==> src/rtl/imm_ext_pkg.sv <==
`default_nettype none
// ============================================================================
// Module      : imm_ext_pkg
// Description : Shared constants for the immediate-extension stage.
//               Holds the mode encodings, the mode field width and the
//               default immediate/operand widths.
// Revision    : 1.0 - initial release
// ============================================================================
package imm_ext_pkg;

    localparam int MODE_W    = 2;
    localparam int DEF_IN_W  = 16;
    localparam int DEF_OUT_W = 32;

    localparam logic [MODE_W-1:0] MODE_SEXT     = 2'b00;
    localparam logic [MODE_W-1:0] MODE_ZEXT     = 2'b01;
    localparam logic [MODE_W-1:0] MODE_SEXT_SL2 = 2'b10;
    localparam logic [MODE_W-1:0] MODE_LUI      = 2'b11;

endpackage
`default_nettype wire

==> src/rtl/imm_ext_core.sv <==
`default_nettype none
// ============================================================================
// Module      : imm_ext_core
// Description : Combinational immediate extender. Produces an OUT_W-bit
//               operand from an IN_W-bit immediate according to the mode:
//               sign-extend, zero-extend, sign-extend + shift left 2, or
//               load-upper.
// Ports       : in_imm   - raw immediate (IN_W)
//               in_mode  - extension mode (MODE_W)
//               out_data - extended operand (OUT_W)
// Revision    : 1.0 - initial release
// ============================================================================
module imm_ext_core
    import imm_ext_pkg::*;
#(
    parameter int IN_W  = DEF_IN_W,
    parameter int OUT_W = DEF_OUT_W
) (
    input  logic [IN_W-1:0]   in_imm,
    input  logic [MODE_W-1:0] in_mode,
    output logic [OUT_W-1:0]  out_data
);

    localparam int c_EXT_W = OUT_W - IN_W;

    // The shift-left-2 mode drops the top two sign bits, which is only
    // lossless when at least two extension bits exist.
    generate
        if ((OUT_W < IN_W + 2) || (IN_W < 2)) begin : g_bad_width
            $fatal(1, "imm_ext_core: need 2 <= IN_W and OUT_W >= IN_W+2");
        end
    endgenerate

    logic [OUT_W-1:0] w_sext;
    logic [OUT_W-1:0] w_zext;
    logic [OUT_W-1:0] w_sl2;
    logic [OUT_W-1:0] w_lui;

    assign w_sext = {{c_EXT_W{in_imm[IN_W-1]}}, in_imm};
    assign w_zext = {{c_EXT_W{1'b0}}, in_imm};
    assign w_sl2  = {w_sext[OUT_W-3:0], 2'b00};
    assign w_lui  = {in_imm, {c_EXT_W{1'b0}}};

    always_comb begin
        out_data = w_sext;
        case (in_mode)
            MODE_SEXT:     out_data = w_sext;
            MODE_ZEXT:     out_data = w_zext;
            MODE_SEXT_SL2: out_data = w_sl2;
            MODE_LUI:      out_data = w_lui;
            default:       out_data = w_sext;
        endcase
    end

endmodule
`default_nettype wire

==> src/rtl/imm_ext_pipe.sv <==
`default_nettype none
// ============================================================================
// Module      : imm_ext_pipe
// Description : Registered immediate-extension stage with a valid/ready
//               handshake and a 2-entry skid buffer (main + skid register).
//               Extension happens before storage, so both entries hold
//               final operands. Full throughput is kept under backpressure.
// Ports       : clk, rst_n (async, active-low)
//               in_valid/in_ready/in_imm/in_mode    - producer side
//               out_valid/out_ready/out_data/out_mode - consumer side
// Revision    : 1.0 - initial release
// ============================================================================
module imm_ext_pipe
    import imm_ext_pkg::*;
#(
    parameter int IN_W  = DEF_IN_W,
    parameter int OUT_W = DEF_OUT_W
) (
    input  logic              clk,
    input  logic              rst_n,
    input  logic              in_valid,
    output logic              in_ready,
    input  logic [IN_W-1:0]   in_imm,
    input  logic [MODE_W-1:0] in_mode,
    output logic              out_valid,
    input  logic              out_ready,
    output logic [OUT_W-1:0]  out_data,
    output logic [MODE_W-1:0] out_mode
);

    logic [OUT_W-1:0]  w_ext_data;

    logic              r_out_valid;
    logic [OUT_W-1:0]  r_out_data;
    logic [MODE_W-1:0] r_out_mode;
    logic              r_skid_valid;
    logic [OUT_W-1:0]  r_skid_data;
    logic [MODE_W-1:0] r_skid_mode;
    logic              r_in_ready;

    logic              w_in_fire;
    logic              w_main_load;
    logic              w_skid_valid_nxt;

    imm_ext_core #(
        .IN_W  (IN_W),
        .OUT_W (OUT_W)
    ) u_core (
        .in_imm   (in_imm),
        .in_mode  (in_mode),
        .out_data (w_ext_data)
    );

    assign w_in_fire   = in_valid & r_in_ready;
    // Main register may take a new value when empty or being drained.
    assign w_main_load = ~r_out_valid | out_ready;

    // Skid stays full until main can drain; it fills only when a new
    // transaction arrives while main is stalled.
    assign w_skid_valid_nxt = r_skid_valid ? ~w_main_load
                                           : (w_in_fire & ~w_main_load);

    always_ff @(posedge clk or negedge rst_n) begin
        if (!rst_n) begin
            r_out_valid  <= 1'b0;
            r_out_data   <= '0;
            r_out_mode   <= '0;
            r_skid_valid <= 1'b0;
            r_skid_data  <= '0;
            r_skid_mode  <= '0;
            r_in_ready   <= 1'b1;
        end else begin
            if (w_main_load) begin
                if (r_skid_valid) begin
                    r_out_valid <= 1'b1;
                    r_out_data  <= r_skid_data;
                    r_out_mode  <= r_skid_mode;
                end else if (w_in_fire) begin
                    r_out_valid <= 1'b1;
                    r_out_data  <= w_ext_data;
                    r_out_mode  <= in_mode;
                end else begin
                    r_out_valid <= 1'b0;
                end
            end

            // Payload is only written on a real capture so undriven inputs
            // never reach storage.
            if (w_in_fire && !w_main_load) begin
                r_skid_data <= w_ext_data;
                r_skid_mode <= in_mode;
            end

            r_skid_valid <= w_skid_valid_nxt;
            // Registered copy of ~skid_valid so in_ready has no logic
            // in front of the output.
            r_in_ready   <= ~w_skid_valid_nxt;
        end
    end

    assign in_ready  = r_in_ready;
    assign out_valid = r_out_valid;
    assign out_data  = r_out_data;
    assign out_mode  = r_out_mode;

endmodule
`default_nettype wire

==> config.mk <==
export PLATFORM = ihp-sg13g2
export DESIGN_NAME = imm_ext_pipe
export DESIGN_NICKNAME = d
export VERILOG_FILES = /design/src/rtl/imm_ext_pkg.sv /design/src/rtl/imm_ext_core.sv /design/src/rtl/imm_ext_pipe.sv
export SDC_FILE = /design/constraint.sdc
export NUM_CORES = 1
export LEC_CHECK = 0
export BUFFER_PORTS_ARGS = -buffer_cell sg13g2_buf_2
export CAP_MARGIN = 5
export CELL_PAD_IN_SITES_DETAIL_PLACEMENT = 1
export CELL_PAD_IN_SITES_GLOBAL_PLACEMENT = 1
export CORE_MARGIN = 20
export CORE_UTILIZATION = 25
export CTS_CLUSTER_SIZE = 5
export DETAILED_ROUTE_END_ITERATION = 6
export GPL_TIMING_DRIVEN = 0
export PLACE_DENSITY_LB_ADDON = 0.1
export SETUP_SLACK_MARGIN = 0.2
export SLEW_MARGIN = 5
export SYNTH_ARGS = -nofsm -noshare
export SYNTH_HDL_FRONTEND = slang
export SYNTH_SLANG_ARGS = --single-unit
==> constraint.sdc <==
create_clock -name clk -period 0.8 [get_ports clk]
set_input_delay 0.04 -clock clk [delete_from_list [all_inputs] [get_ports clk]]
set_output_delay 0.04 -clock clk [all_outputs]
set_load 0.01 [all_outputs]
==> reports/results.txt <==
fin crit period: 1012 ps
footprint of the multi-input gates: 2489 um^2
main combinational cell family by area after synthesis: compound AO/OA/AOI/OAI gates
first-pass GRT wire length: 26340 um
drt first-iter violations: 90
syn nets: 382
vias in the first global route: 3489
CTS sink cnt: 71
routed vias: 3082
Final GP Congestion: 0.4969
complex-gate fraction of the synthesized area: 18.01%
Wirelength per Cell: 32.90 um
worst path buffer plus inverter count: 4
Worst Max-Slew Pin Slew: 272.2 ps
Peak supply drop: 23.31 mV
crit-path max FO: 8
DP Area: 7417 um^2
sequential fraction of the synthesis area: 54.31%
Total Routing Usage GR: 6.161%
TNS Setup: -10600 ps
worst-path cell chain: buf_16, buf_1, nor2b_2, buf_4, buf_1, a22oi_1, nand2b_1, a21o_1
WL final: 18290 um
vias per std cell: 5.543
Hold Path Class: input pin to register
FP Rows: 41
Avg Inst Size Synth: 17.79 um^2
H-Tree Depth: 4
Pwr Total: 13.81 mW
fillers: 1647
Initial Util: 25.86%
worst skew pair latency: 300 ps
Setup-failing EPs final: 71
hold slack: -9.235 ps
Slowest-stage cell, CP: nor2b_2
Arr. time, crit path: 1200 ps
max-fanout violation count: 1
RSZ-0062 raised after global routing: yes
Max-Cap Viols: 0
Design Area, Final: 10200 um^2
clock slew at reported path FFs: 30 ps
most used cell, CP: buf_1
Routed Antenna Nets: 0
CP top delay family: buffers and inverters
GRT overflow: 0
clock root buffer: buf_8
post-synthesis xor/xnor area fraction: 0%
Yosys reg bits: 71
tapcell count: 0
TritonCTS clock tree: built
slowest stage delay, CP: 230 ps
Core Region: 24770 um^2
Simple-Gate Fraction of Synth Area: 12.44%
Nets: 566
post-synthesis mux area share: 6.034%
DP Cell Count: 452
number of distinct library cells after synthesis: 25
post-route insts no fill: 556
Yosys warning count: 1
PortBufs: 56
die area: 40020 um^2
leakage: 975.5 nW
crit path kind: input pin to register
failing checks: hold timing, fanout limit, setup timing
layout cell share with drive strength beyond 1: 39.75%
final hold vios: 3
Synth-to-Final Area Change: 59.29%
n_diodes: 0
First-pass DRT Iterations: 4
max-slew violations: 0
fin util: 41.19%
Pwr Density: 1354 nW/um^2
Crit path required time: 980 ps
io pins: 58
crit path launch type: input pin
final worst slack: -211.7 ps
worst clock skew: 4.543 ps
DR DRC count: 0
Max Root-Sink Buffers: 2
Period Utilization, post-route: 126.5%
HPWL Detailed: 13290 um
outcome: finished with violations
nature of the critical path endpoint: register
Die Ht: 200.1 um
pre-CTS setup slack: -716.2 ps
Post-Synthesis Cells: 360
Mapped Area: 6405 um^2
area occupied by registers: 3507 um^2
die width: 200.1 um
total CTS buffers: 17
Relative slew margins: 89.14%
initial antenna violation count: 0
largest net degree at the start of global routing: 17
Peak Freq: 988.5 MHz
==> Yosys cell counts (all sizes together) <==
cell type | n | area (um^2)
buf | 27 | 420.9
dfrbpq | 71 | 3478
a21oi | 31 | 335.7
nor3 | 1 | 9.072
nand2 | 52 | 377.4
a21o | 14 | 177.8
and3 | 1 | 12.70
inv | 31 | 168.7
a22oi | 13 | 141.0
nor2b | 4 | 43.55
or3 | 1 | 12.70
nand2b | 18 | 168.7
and2 | 14 | 128.8
nor2 | 6 | 43.55
mux2 | 21 | 386.5
o21ai | 55 | 499.0
==> power by group <==
part,internal [mW],switching [mW]
sequential,6.00,0.321
clock,3.10,1.35
combinational,1.84,1.21
total,10.9,2.88
==> flip-flops by register name (all words and copies together) (netlist names) <==
name          flops
out_data         32
r_skid_data      32
out_mode          2
r_skid_mode       2
in_ready          1
out_valid         1
r_skid_valid      1
==> worst min-delay path, delay by kind of cell <==
family	cells	cell delay (ps)
AO/OA/AOI/OAI	2	130
buffers and inverters	1	80
==> what timing repair did <==
action,4_1_cts,5_1_grt
gates resized for setup,151,14
setup buffers,44,24
pin swaps,21,7
hold buffers,4,1
endpoints found under the hold margin,12,4
endpoints found under the setup margin,156,109
==> path summary, 6_finish.rpt <==
path	from	endpoint	slack, ps	cells past startpoint
setup / recovery	in_mode[1]	out_data[9]$_DFFE_PN0P_	-210	8
hold / removal	in_imm[15]	r_skid_data[31]$_DFFE_PN0P_	-9	3
setup reg to reg	in_ready$_DFF_PN1_	r_skid_data[8]$_DFFE_PN0P_	-200	7
hold reg to reg	r_skid_data[20]$_DFFE_PN0P_	r_skid_data[20]$_DFFE_PN0P_	280	2
max in group asynchronous	rst_n	r_skid_data[2]$_DFFE_PN0P_	240	5
min in group asynchronous	rst_n	r_skid_data[31]$_DFFE_PN0P_	180	3
==> cell type report <==
cell class,instances,area share [%]
timing repair buffer,165,23.81
inverter,31,1.672
clock inverter,9,0.4802
sequential,71,34.38
clock buffer,22,7.700
buffer,27,7.558
multi-input combinational,231,24.40
==> cell families after synthesis <==
group / after synthesis
AOI/OAI and AO/OA: 113
DFF: 71
muxes: 21
and+or+nand+nor: 97
buffers and inverters: 58
==> layer usage <==
metal	GRT usage, %	wire length, um	vias up
Metal4	0.1117	156	0
Metal1	-	-	1640
Metal2	14.51	9799	1424
Metal5	0	0	-
Metal3	10.45	8338	18
==> placed cells by master, fill, tap and decap left out, types with 14 or more instances in the layout <==
cell,instances
a21o_1,14
a21oi_1,19
buf_1,62
buf_16,42
buf_2,57
buf_8,37
dfrbpq_1,55
dfrbpq_2,16
inv_1,39
mux2_1,18
nand2_1,18
nand2_2,34
nand2b_1,17
o21ai_1,55
Power figures use the tool's default switching activity.
